## config.mk

```make
export PLATFORM = asap7
export DESIGN_NAME = stack_sequencer
export DESIGN_NICKNAME = d
export VERILOG_FILES = /design/src/rtl/stack_sequencer.sv
export SDC_FILE = /design/constraint.sdc
export NUM_CORES = 1
export LEC_CHECK = 0
export BUFFER_PORTS_ARGS = -buffer_cell BUFx4_ASAP7_75t_R
export CORE_ASPECT_RATIO = 1.4
export CORE_MARGIN = 1
export CORE_UTILIZATION = 53
export CORNER = WC
export CTS_CLUSTER_DIAMETER = 15
export DETAILED_ROUTE_END_ITERATION = 10
export PLACE_DENSITY_LB_ADDON = 0.3
export SKIP_LAST_GASP = 1
export SYNTH_ARGS = -nofsm -noshare
export SYNTH_HDL_FRONTEND = slang
export SYNTH_SLANG_ARGS = --single-unit
```

## constraint.sdc

```tcl
# times in ps, capacitances in fF
create_clock -name clk -period 940 [get_ports clk]
set_input_delay 47 -clock clk [delete_from_list [all_inputs] [get_ports clk]]
set_output_delay 47 -clock clk [all_outputs]
set_load 0.5 [all_outputs]
```

## src/rtl/stack_sequencer.sv

```systemverilog
// -----------------------------------------------------------------------------
// stack_sequencer
//
// Turns operand-stack ops from decode into single-cycle push/pop commands for
// the external 2048 x 35-bit stack. It tracks the logical depth, rejects ops
// that would underflow or overflow, and holds off ops that read the top of the
// stack until the stack's registered top outputs reflect the last command.
//
// Ports
//   clk, rst_b                 clock, synchronous active-low reset
//   op_valid / op_ready        op handshake; accepted when both high at clk edge
//   op_code                    0 PUSH, 1 POPN, 2 DUP, 3 SWAP, 4 ADD, 5 SUB,
//                              6 PEEK, 7 CLEAR
//   op_imm                     PUSH value
//   op_n                       POPN count
//   res_valid / res_data       PEEK result, one cycle after accept
//   err / err_code             error strobe, one cycle after accept
//                              (1 underflow, 2 overflow)
//   depth                      current logical depth
//   st__push, st__to_pop,
//   st__to_push                registered stack command (one cycle per command)
//   st__top_0, st__top_1       registered top / second-from-top from the stack
// -----------------------------------------------------------------------------
module stack_sequencer #(
  parameter int DEPTH_MAX = 2047,
  parameter int W         = 35,
  parameter int AW        = 11
) (
  input  logic          clk,
  input  logic          rst_b,
  input  logic          op_valid,
  output logic          op_ready,
  input  logic [2:0]    op_code,
  input  logic [W-1:0]  op_imm,
  input  logic [AW-1:0] op_n,
  output logic          res_valid,
  output logic [W-1:0]  res_data,
  output logic          err,
  output logic [1:0]    err_code,
  output logic [AW:0]   depth,
  output logic          st__push,
  output logic [AW-1:0] st__to_pop,
  output logic [W-1:0]  st__to_push,
  input  logic [W-1:0]  st__top_0,
  input  logic [W-1:0]  st__top_1
);

  // ---------------------------------------------------------------------------
  // Types and constants
  // ---------------------------------------------------------------------------
  typedef enum logic [2:0] {
    OP_PUSH  = 3'd0,
    OP_POPN  = 3'd1,
    OP_DUP   = 3'd2,
    OP_SWAP  = 3'd3,
    OP_ADD   = 3'd4,
    OP_SUB   = 3'd5,
    OP_PEEK  = 3'd6,
    OP_CLEAR = 3'd7
  } op_e;

  typedef enum logic {
    S_IDLE  = 1'b0,
    S_SWAP2 = 1'b1
  } state_e;

  localparam int          DW        = AW + 1;
  localparam logic [DW-1:0] DEPTH_LIM = DW'(DEPTH_MAX);
  // The stack's top registers lag a command by two cycles.
  localparam logic [1:0]  SETTLE_CYCLES = 2'd2;

  localparam logic [1:0]  ERR_UNDERFLOW = 2'd1;
  localparam logic [1:0]  ERR_OVERFLOW  = 2'd2;

  // ---------------------------------------------------------------------------
  // State
  // ---------------------------------------------------------------------------
  state_e        r_state;
  state_e        w_state_nxt;
  logic [1:0]    r_settle;
  logic [DW-1:0] r_depth;
  logic [W-1:0]  r_swap_t1;      // second-from-top latched at SWAP accept

  logic          r_push;
  logic [AW-1:0] r_to_pop;
  logic [W-1:0]  r_to_push;
  logic          r_err;
  logic [1:0]    r_err_code;
  logic          r_res_valid;
  logic [W-1:0]  r_res_data;

  // ---------------------------------------------------------------------------
  // Op decode (pure function of op_code, operands, depth and stack tops)
  // ---------------------------------------------------------------------------
  logic          w_reads_top;    // op needs settled st__top_* values
  logic          w_grows;        // op adds one entry (overflow candidate)
  logic          w_is_peek;
  logic          w_is_swap;
  logic [DW-1:0] w_need;         // entries the op requires to be present
  logic          w_cmd_push;
  logic [AW-1:0] w_cmd_pop;
  logic [W-1:0]  w_cmd_data;
  logic [DW-1:0] w_depth_nxt;

  // NOTE: every signal assigned in an always_comb gets a default at the top of
  // the block, so no path can leave it unassigned and infer a latch.
  always_comb begin
    w_reads_top = 1'b0;
    w_grows     = 1'b0;
    w_is_peek   = 1'b0;
    w_is_swap   = 1'b0;
    w_need      = '0;
    w_cmd_push  = 1'b0;
    w_cmd_pop   = '0;
    w_cmd_data  = '0;
    w_depth_nxt = r_depth;

    case (op_code)
      OP_PUSH: begin
        w_grows     = 1'b1;
        w_cmd_push  = 1'b1;
        w_cmd_data  = op_imm;
        w_depth_nxt = r_depth + DW'(1);
      end
      OP_POPN: begin
        w_need      = {1'b0, op_n};
        w_cmd_pop   = op_n;
        w_depth_nxt = r_depth - {1'b0, op_n};
      end
      OP_DUP: begin
        w_reads_top = 1'b1;
        w_grows     = 1'b1;
        w_need      = DW'(1);
        w_cmd_push  = 1'b1;
        w_cmd_data  = st__top_0;
        w_depth_nxt = r_depth + DW'(1);
      end
      OP_SWAP: begin
        // First half: drop both, push old top. Second half pushes old second.
        w_reads_top = 1'b1;
        w_is_swap   = 1'b1;
        w_need      = DW'(2);
        w_cmd_push  = 1'b1;
        w_cmd_pop   = AW'(2);
        w_cmd_data  = st__top_0;
      end
      OP_ADD: begin
        w_reads_top = 1'b1;
        w_need      = DW'(2);
        w_cmd_push  = 1'b1;
        w_cmd_pop   = AW'(2);
        w_cmd_data  = st__top_1 + st__top_0;
        w_depth_nxt = r_depth - DW'(1);
      end
      OP_SUB: begin
        w_reads_top = 1'b1;
        w_need      = DW'(2);
        w_cmd_push  = 1'b1;
        w_cmd_pop   = AW'(2);
        w_cmd_data  = st__top_1 - st__top_0;
        w_depth_nxt = r_depth - DW'(1);
      end
      OP_PEEK: begin
        w_reads_top = 1'b1;
        w_is_peek   = 1'b1;
        w_need      = DW'(1);
      end
      OP_CLEAR: begin
        w_cmd_pop   = r_depth[AW-1:0];
        w_depth_nxt = '0;
      end
    endcase
  end

  // ---------------------------------------------------------------------------
  // Error classification and accept qualification
  // ---------------------------------------------------------------------------
  logic       w_underflow;
  logic       w_overflow;
  logic [1:0] w_err_code;
  logic       w_accept;
  logic       w_reject;
  logic       w_modifies;

  assign w_underflow = (w_need > r_depth);
  // Anything that grows needs at most one entry, so it can never also underflow
  // at the depth limit; underflow still takes priority for clarity.
  assign w_overflow  = w_grows && (r_depth == DEPTH_LIM);
  assign w_err_code  = w_underflow ? ERR_UNDERFLOW :
                       w_overflow  ? ERR_OVERFLOW  : 2'd0;

  assign w_accept    = op_valid && op_ready;
  assign w_reject    = w_underflow || w_overflow;
  // Only ops that actually move the stack disturb the top registers; a POPN of
  // zero or a CLEAR of an empty stack issues an idle command.
  assign w_modifies  = w_cmd_push || (w_cmd_pop != '0);

  // ---------------------------------------------------------------------------
  // FSM: state register + next-state / handshake logic
  // ---------------------------------------------------------------------------
  // NOTE: sequential state is written with non-blocking assignments so every
  // register samples the pre-edge value of every other register.
  always_ff @(posedge clk) begin
    if (!rst_b) begin
      r_state <= S_IDLE;
    end else begin
      r_state <= w_state_nxt;
    end
  end

  always_comb begin
    w_state_nxt = r_state;
    op_ready    = 1'b1;

    case (r_state)
      S_IDLE: begin
        // Top-reading ops wait until the last command has reached the tops.
        if (w_reads_top && (r_settle != 2'd0)) begin
          op_ready = 1'b0;
        end
        if (op_valid && op_ready && w_is_swap && !w_reject) begin
          w_state_nxt = S_SWAP2;
        end
      end
      S_SWAP2: begin
        op_ready    = 1'b0;
        w_state_nxt = S_IDLE;
      end
      default: begin
        w_state_nxt = S_IDLE;
      end
    endcase
  end

  // ---------------------------------------------------------------------------
  // Datapath: commands, depth, settle counter, result and error strobes
  // ---------------------------------------------------------------------------
  always_ff @(posedge clk) begin
    if (!rst_b) begin
      r_settle    <= '0;
      r_depth     <= '0;
      r_swap_t1   <= '0;
      r_push      <= 1'b0;
      r_to_pop    <= '0;
      r_to_push   <= '0;
      r_err       <= 1'b0;
      r_err_code  <= '0;
      r_res_valid <= 1'b0;
      r_res_data  <= '0;
    end else begin
      // Commands and strobes are one-cycle pulses; idle command leaves sp alone.
      r_push      <= 1'b0;
      r_to_pop    <= '0;
      r_to_push   <= '0;
      r_err       <= 1'b0;
      r_err_code  <= '0;
      r_res_valid <= 1'b0;

      if (r_settle != 2'd0) begin
        r_settle <= r_settle - 2'd1;
      end

      case (r_state)
        S_IDLE: begin
          if (w_accept) begin
            if (w_reject) begin
              r_err      <= 1'b1;
              r_err_code <= w_err_code;
            end else begin
              r_push    <= w_cmd_push;
              r_to_pop  <= w_cmd_pop;
              r_to_push <= w_cmd_data;
              r_depth   <= w_depth_nxt;
              if (w_modifies) begin
                r_settle <= SETTLE_CYCLES;
              end
              if (w_is_peek) begin
                r_res_valid <= 1'b1;
                r_res_data  <= st__top_0;
              end
              if (w_is_swap) begin
                r_swap_t1 <= st__top_1;
              end
            end
          end
        end
        S_SWAP2: begin
          // Second SWAP command: push the old second entry on top.
          r_push    <= 1'b1;
          r_to_pop  <= '0;
          r_to_push <= r_swap_t1;
          r_settle  <= SETTLE_CYCLES;
        end
        default: begin
        end
      endcase
    end
  end

  // ---------------------------------------------------------------------------
  // Outputs
  // ---------------------------------------------------------------------------
  assign st__push    = r_push;
  assign st__to_pop  = r_to_pop;
  assign st__to_push = r_to_push;
  assign depth       = r_depth;
  assign err         = r_err;
  assign err_code    = r_err_code;
  assign res_valid   = r_res_valid;
  assign res_data    = r_res_data;

endmodule

```

==> results of run 1 <==
layer usage:
layer | vias to the layer above | GRT usage | routed length [microns] | share of wire
M4 | 139 | 0.0441 | 605 | 0.14
M1 | 5323 | - | - | -
M6 | 0 | 0 | 2 | 0.00045
M7 | - | 0 | 0 | 0
M3 | 1050 | 0.279 | 2200 | 0.50
M5 | 2 | 0.0335 | 139 | 0.032
M2 | 7486 | 0.291 | 1460 | 0.33
worst max-delay path by stage:
stage          startpoint         to  slack (ps)  depth (start not counted)
2_1_floorplan  op_code[1]  depth[11]           3                         22
5_1_grt          depth[0]  depth[11]          47                         18
3_3_place_gp   op_code[0]  depth[11]          44                         20
3_5_place_dp   op_code[2]  depth[11]          35                         20
6_report         depth[0]  depth[11]          75                         18
4_1_cts          depth[0]  depth[11]          82                         18
state kept, by name, summed over array words and instances, names as in the netlist, 2 cells and up:
register,flops
err_code,2
r_settle,2
st__to_push,35
depth,12
st__to_pop,11
res_data,35
r_swap_t1,35
cell families (layout without fill, tap and decap cells):
group | after synthesis | after routing
xor+xnor | 96 | 96
fa+ha+maj | 26 | 26
buf+inv | 336 | 532
flops | 136 | 136
simple gates | 415 | 415
compound gates | 417 | 417
area by class of cell:
cell class / count / area, sq um
clock buffer: 22 / 5.55
tap: 154 / 4.49
inverter: 172 / 7.54
sequential: 136 / 39.7
fill: 1629 / 113
timing repair buffer: 328 / 30.5
clock inverter: 10 / 2.57
multi-input combinational: 954 / 108
power groups by stage:
stage / combinational [mW] / sequential, mW / clock, mW
5_1_grt: 0.330 / 0.192 / 0.179
4_1_cts: 0.314 / 0.191 / 0.174
2_1_floorplan: 0.259 / 0.190 / 0
3_5_place_dp: 0.309 / 0.196 / 0
6_report: 0.317 / 0.191 / 0.173
3_3_place_gp: 0.307 / 0.195 / 0
placed cells by master, fill, tap and decap left out, drive strengths merged, types with 47 or more instances in the layout:
cell type,Yosys,final
INV,172,175
XNOR2,50,50
AND2,101,101
AND3,51,51
OA21,47,47
BUF,164,350
NAND2,69,69
DFFHQN,136,136
OA211,96,96
AO21,111,111
through the flow:
| stage | hold WS, ps | worst slack [ps] | std cells | total power, mW | util |
|---|---|---|---|---|---|
| after floorplan | 58.7 | 3.06 | 1426 | 0.449 | - |
| after global placement | 97.0 | 44.4 | 1657 | 0.503 | 0.591 |
| after detailed placement | 97.4 | 35.0 | 1657 | 0.505 | 0.591 |
| after CTS | 1.29 | 82.4 | 1768 | 0.679 | 0.636 |
| after global routing | 0.452 | 47.4 | 1776 | 0.701 | 0.638 |
| final | 10.1 | 74.5 | 1776 | 0.681 | 0.638 |
worst max-delay path, cell delays in order, from the launching register on:
cell and delay [ps]:
DFFHQNx1 105, INVx1 44, OR2x2 46, FAx1 31
INVx1 29, FAx1 42, INVx1 40, FAx1 52
OA222x2 72, OA31x2 48, MAJx2 45, FAx1 36
INVx1 30, MAJx2 43, MAJx2 36, XNOR2x2 56
AND3x1 27, AO221x1 45, AND2x2 30
==> results.txt, run 1 <==
Core area: 311 sq um
Reg-to-reg slack, setup: 75 ps
Crit Path Class: reg -> reg
Flop pwr share: 0.281
Hold endpoint: st__to_push[31]
Iteration-0 DRC Markers: 379
Required @ worst endpoint: 1062 ps
Ys Warns: 1
Peak supply drop: 1830 uV
RR Startpoint: depth[0]
Yosys top cell by area: DFFHQNx1
RSZ-0062 raised after global routing: no
Cell count after synthesis: 1426
Mean post-synth cell area: 0.117 sq um
CTS tree: built
Comb power frac: 0.466
RePlAce Congestion: 0.639
Share of layout cells above drive strength 1: 0.498
WL/cell: 2.48 microns
Post-DP HPWL: 3420 microns
Area Overhead vs Synth: 18.5%
Setup TNS: 0 ps
Drt first pass iters: 4
Min cycle time layout: 865 ps
Initial core utilization: 0.538
Post_cts resized: 0
Fmax: 1160 MHz
Hold Crit Start: op_imm[31]
Compound-cell area share of the yosys netlist: 0.298
Status: finished, final reports clean
# Post-CTS Setup Buffers: 0
H-tree lvl count: 4
Slew Viols, Final: 0
Root buffer cell: BUFx4
Cts hold-fix bufs: 79
Worst Setup End Kind: flop
Clk_skew: 7.33 ps
Top-area cell type share of the netlist area: 0.237
Final instance area: 198 sq um
Worst-Skew Late Latency: 129 ps
GR Overflow Total: 0
Vias per std cell: 7.88
Final hold violations: 0
Max Fanout on Critical Path: 6
Most instantiated cells after synthesis: INVx1 (171), BUFx2 (151), DFFHQNx1 (136)
Maxcap violations: 0
Cell Area, Placed: 184 sq um
Die Ht: 23.0 microns
Die area: 392 sq um
TritonCTS buffer count: 17
Netlist Area Pre-Place: 167 sq um
WHS Path Cells: 3
Post-synthesis xor/xnor area fraction: 0.0923
Worst-case reg-to-reg path depth: 18
All-Layer GR Usage: 0.133
First-pass GRT wire length: 6630 microns
Clock Pin Slew Worst Setup and Hold Paths: 26 ps
Worst-Margin Slew: 286 ps
Post-layout nets: 1736
PwrDens: 3430 nW/um^2
Worst endpoint data arrival time: 987 ps
Ant. Diodes: 0
Post-synthesis simple-gate area fraction: 0.232
Synth unique cells: 45
CP Launch Type: flop
Routed WL: 4410 microns
Count leader, synth: INVx1
Adder-Cell Fraction of Synth Area: 0.0226
Largest family of logic cells by synthesized area: compound AO/OA/AOI/OAI gates
Setup violators final: 0
PortBufs: 220
Largest net degree at the start of global routing: 100
Die width: 17.0 microns
Power Internal: 0.450 mW
R2r endpoint: depth[11]
Static leakage: 2650 nW
Total number of vias: 14000
Clock power share: 0.254
Post-synth net total: 1553
Ranking of synthesized cells by area: DFFHQNx1 (24%), OA211x2 (6.7%), BUFx2 (6.6%)
DRC errors left: 0
Cell row count: 77
Tcrit/Tclk final: 0.921
P_sw: 0.228 mW
Dominant synthesized flop cell: DFFHQNx1
Hold Crit Class: in -> reg
Ports: 221
Register area share after synthesis: 0.237
Sw Share: 0.335
Number of clock sinks: 136
Rel. slew slack: 0.105
Clk buf depth: 2
Post-synthesis async set-or-reset flop share: 0
Vias in the first global route: 12800
Flop and latch count out of synthesis: 136
DRT antenna net count: 0
Note: power is estimated with default switching activity, not from simulation.
==> run 2: changes to the inputs <==
Settings changed: CORE_UTILIZATION 53 to 58.
Clock period 940 ps to 850 ps, I/O delays scaled along.
==> results.txt, run 2 (synthesized netlist as in run 1, its figures left out) <==
Share of layout cells above drive strength 1: 0.518
Peak supply drop: 1580 uV
Die Ht: 22.1 microns
WHS: 9.49 ps
Clk buf depth: 2
DRC errors left: 0
Final core utilization: 0.705
Slew Viols, Final: 0
Static leakage: 2720 nW
RePlAce Congestion: 0.638
First-pass GRT wire length: 6700 microns
Worst-Margin Slew: 232 ps
WL/cell: 2.45 microns
Initial core utilization: 0.586
Hold Crit Class: in -> reg
Fin worst setup slack: 27.9 ps
Die area: 362 sq um
Crit Path Class: reg -> reg
Final hold violations: 0
Tcrit/Tclk final: 0.967
All-Layer GR Usage: 0.146
Die width: 16.4 microns
CTS tree: built
CP Launch Type: flop
Cell row count: 74
Root buffer cell: BUFx4
Setup TNS: 0 ps
Worst-Skew Late Latency: 130 ps
Vias per std cell: 7.86
Status: finished, final reports clean
Fmax: 1220 MHz
Core area: 286 sq um
Routed WL: 4490 microns
Required @ worst endpoint: 971 ps
PortBufs: 220
Ant. Diodes: 0
Worst endpoint data arrival time: 944 ps
Total number of vias: 14400
Most frequent cells in the layout: BUFx4 (221), INVx1 (170), BUFx2 (163), DFFHQNx1 (135), AO21x1 (109)
Clk_skew: 7.32 ps
Post_cts resized: 0
Area Overhead vs Synth: 20.4%
Rel. slew slack: 0.276
TritonCTS buffer count: 17
Post-DP HPWL: 3370 microns
Commonest non-fill, non-tap cell in the layout: BUFx4
Vias in the first global route: 13100
GR Overflow Total: 0
DRT antenna net count: 0
PwrDens: 3750 nW/um^2
Number of clock sinks: 136
Maxcap violations: 0
Ports: 221
H-tree lvl count: 4
RSZ-0062 raised after global routing: no
Max Fanout on Critical Path: 4
Drt first pass iters: 6
Clock Pin Slew Worst Setup and Hold Paths: 24 ps
Largest net degree at the start of global routing: 77
Iteration-0 DRC Markers: 343
DP Worst Slack: -14.7 ps
Post-layout nets: 1800
Min cycle time layout: 822 ps
Worst Setup End Kind: flop
Setup violators final: 0
[run 2: changes by cell type in the layout (fill, tap and decap cells not counted), sizes merged]
| cell | delta |
|---|---|
| CKINVDC | -5 |
| BUF | +63 |
| INV | +6 |
[run 2: power by group]
group	total (mW)	switching, mW	leakage (nW)	internal, mW
clock	0.179	0.0700	128	0.108
sequential	0.208	0.0160	348	0.192
combinational	0.369	0.168	2240	0.199
total	0.756	0.254	2720	0.499
[run 2: area by class of cell]
| class | instances | area, sq um |
|---|---|---|
| Fill cell | 1454 | 84.2 |
| Clock buffer | 21 | 5.12 |
| Timing Repair Buffer | 392 | 35.4 |
| Sequential cell | 136 | 39.7 |
| Inverter | 172 | 7.55 |
| Tap cell | 148 | 4.32 |
| Clock inverter | 11 | 1.52 |
| Multi-Input combinational cell | 954 | 108 |
[run 2: through the flow]
step	instances	total power, mW	area (sq um)
2_1_floorplan	1426	0.498	168
3_3_place_gp	1674	0.565	186
3_5_place_dp	1674	0.569	186
4_1_cts	1795	0.750	199
5_1_grt	1834	0.777	202
6_report	1834	0.756	202
[run 2: what timing repair did]
item                                    CTS  global route
hold buffers                             89            38
endpoints found under the setup margin    0             1
hold endpoints to repair                 83            38
setup buffers                             0             1
[run 2: worst paths after layout]
check	from	to	slack, ps	cells after the start
max	depth[0]	depth[11]	28	18
min	st__top_1[30]	r_swap_t1[30]	9	3
max reg2reg	depth[0]	depth[11]	28	18
min reg2reg	r_swap_t1[30]	st__to_push[30]	95	2
[run 2: critical path, stage by stage, from the launching register on]
cell and delay, ps:
DFFHQNx1 81, INVx1 32, OR2x2 46, FAx1 33
INVx1 30, FAx1 47, INVx1 39, FAx1 57
OA222x2 70, OA31x2 45, MAJx2 40, FAx1 34
INVx1 26, MAJx2 39, MAJx2 35, XNOR2x2 56
AND3x1 27, AO221x1 45, AND2x2 31
[run 2: metal layers]
metal  up-vias  track usage  share of wire  wire [microns]
M1        5452            -              -               -
M2        7624        0.308           0.32            1420
M3        1162        0.312           0.51            2290
M4         171       0.0469           0.14             615
M5           6       0.0412          0.035             159
M6           2     0.000351         0.0011               5
M7           -      0.00109        0.00067               3
==> run 3: changes to the inputs <==
Settings changed: ABC_AREA set to 1, CORE_UTILIZATION 58 to 59.
==> results.txt, run 3 <==
Share of layout cells above drive strength 1: 0.352
Max Fanout on Critical Path: 17
Count leader, synth: INVx1
Worst-Margin Slew: 278 ps
RePlAce Congestion: 0.619
Flop and latch count out of synthesis: 136
CTS tree: built
Rel. slew slack: 0.130
Synth unique cells: 42
Sw Share: 0.362
Clock Pin Slew Worst Setup and Hold Paths: 25 ps
Ys Warns: 1
Setup violators final: 0
Worst Setup End Kind: flop
Required @ worst endpoint: 945 ps
GR Overflow Total: 0
Reg-to-reg slack, setup: 111 ps
Most frequent cells in the layout: INVx1 (272), NOR2x1 (221), BUFx4 (221), BUFx2 (172), AOI21x1 (161)
Root buffer cell: BUFx4
PortBufs: 220
Flop pwr share: 0.291
PwrDens: 2830 nW/um^2
Ranking of synthesized cells by area: DFFHQNx1 (21%), NOR2x1 (10%), AOI21x1 (10%)
Vias per std cell: 7.01
Slew Viols, Final: 0
Iteration-0 DRC Markers: 217
CP Launch Type: primary input
Total power: 0.644 mW
Routed WL: 4670 microns
Ant. Diodes: 0
Hold endpoint: res_data[32]
Area Overhead vs Synth: 21.0%
Final core utilization: 0.727
Commonest non-fill, non-tap cell in the layout: INVx1
Post-layout nets: 2164
Die Ht: 23.1 microns
Hold Crit Start: rst_b
Largest net degree at the start of global routing: 57
Ports: 221
Worst endpoint data arrival time: 834 ps
RSZ-0062 raised after global routing: no
Cell row count: 77
Status: finished, final reports clean
Number of clock sinks: 136
Yosys top cell by area: DFFHQNx1
Total number of vias: 15500
Fmax: 1350 MHz
Power Internal: 0.408 mW
Clk_skew: 7.79 ps
Netlist Area Pre-Place: 188 sq um
Final instance area: 228 sq um
All-Layer GR Usage: 0.145
Min cycle time layout: 739 ps
RR Startpoint: depth[0]
Post-synth net total: 1834
WHS Path Cells: 3
First-pass GRT wire length: 7280 microns
Register area share after synthesis: 0.211
P_sw: 0.233 mW
H-tree lvl count: 4
Cell Area, Placed: 209 sq um
Multi-input logic area: 128 sq um
Most instantiated cells after synthesis: INVx1 (272), NOR2x1 (222), AOI21x1 (161)
Comb power frac: 0.432
Worst-case reg-to-reg path depth: 18
Post-synthesis async set-or-reset flop share: 0
Fin worst setup slack: 111 ps
Initial core utilization: 0.601
DRC errors left: 0
DRT antenna net count: 0
Top-area cell type share of the netlist area: 0.211
R2r endpoint: depth[11]
Final hold violations: 0
Die area: 396 sq um
Die width: 17.1 microns
Static leakage: 2880 nW
Tcrit/Tclk final: 0.870
Drt first pass iters: 4
Clk buf depth: 2
WL/cell: 2.12 microns
DP Worst Slack: 20.2 ps
Hold Crit Class: in -> reg
TritonCTS buffer count: 17
Storage cell area: 39.7 sq um
Worst-Skew Late Latency: 130 ps
Dominant synthesized flop cell: DFFHQNx1
Mean post-synth cell area: 0.110 sq um
Vias in the first global route: 14800
Clock power share: 0.277
Maxcap violations: 0
Post-DP HPWL: 3700 microns
Crit Path Class: in -> reg
FILL cells: 1654
Setup TNS: 0 ps
Core area: 313 sq um
Cell count after synthesis: 1707
Peak supply drop: 1400 uV
## run 3: final cells by class
class | instances | share of cell area
Clock buffer | 21 | 0.0214
Clock inverter | 11 | 0.0111
Inverter | 283 | 0.0554
Multi-Input combinational cell | 1198 | 0.560
Sequential cell | 136 | 0.174
Tap cell | 154 | 0.0197
Timing Repair Buffer | 401 | 0.158
## run 3: power groups by stage
| stage | sequential [mW] | combinational (mW) | clock (mW) |
|---|---|---|---|
| final | 0.188 | 0.278 | 0.178 |
| after global routing | 0.188 | 0.290 | 0.185 |
| after CTS | 0.187 | 0.277 | 0.179 |
| after detailed placement | 0.193 | 0.267 | 0 |
| after global placement | 0.193 | 0.264 | 0 |
| after floorplan | 0.190 | 0.218 | 0 |
## run 3: cells by family (layout without fill, tap and decap cells)
| group | count (synthesis) | in the layout | share of synthesized area |
|---|---|---|---|
| simple gates | 647 | 647 | 0.336 |
| compound gates | 492 | 492 | 0.291 |
| buf+inv | 373 | 716 | 0.112 |
| flops | 136 | 136 | 0.211 |
| xor+xnor | 47 | 47 | 0.0400 |
| fa+ha+maj | 12 | 12 | 0.0103 |
## run 3: worst max-delay path, cell delays in order
cell and delay, ps:
BUFx2 24, BUFx4 53, INVx4 22, AND3x4 61
INVx1 28, OAI21x1 31, FAx1 32, INVx1 26
FAx1 28, INVx1 35, FAx1 32, INVx1 31
AO21x1 34, AO21x1 34, AND3x1 42, NOR2x1 26
FAx1 39, INVx1 32, OR3x1 53, AO21x1 38
XOR2x2 50, NAND2x1 16, AOI21x1 21
## run 3: layer usage
| metal | wire (microns) | global-route usage | vias up |
|---|---|---|---|
| M1 | - | - | 6115 |
| M2 | 1480 | 0.302 | 8189 |
| M3 | 2480 | 0.322 | 993 |
| M4 | 539 | 0.0376 | 158 |
| M5 | 165 | 0.0386 | 0 |
| M6 | 0 | 0 | 0 |
| M7 | 0 | 0 | - |
## run 3: metrics by stage
| stage | instances | hold slack [ps] |
|---|---|---|
| final | 2204 | 2.61 |
| after global routing | 2204 | 0.00359 |
| after CTS | 2202 | 0.691 |
| after detailed placement | 2014 | 97.2 |
| after global placement | 2014 | 98.0 |
| after floorplan | 1707 | 52.9 |
## run 3: worst max path at each step
stage                    start   endpoint  slack (ps)  cells past startpoint
floorplan           op_code[2]  depth[11]          21                     23
global placement    op_code[2]  depth[11]          30                     22
detailed placement  op_code[2]  depth[11]          20                     22
CTS                   depth[0]  depth[11]         116                     18
global route          depth[0]  depth[11]          81                     18
finish              op_code[2]  depth[11]         111                     23
## run 3: what timing repair did
item | in CTS | in global routing
hold buffers | 156 | 2
endpoints found under the hold margin | 85 | 2
resized for setup | 0 | 0
setup buffers | 0 | 0
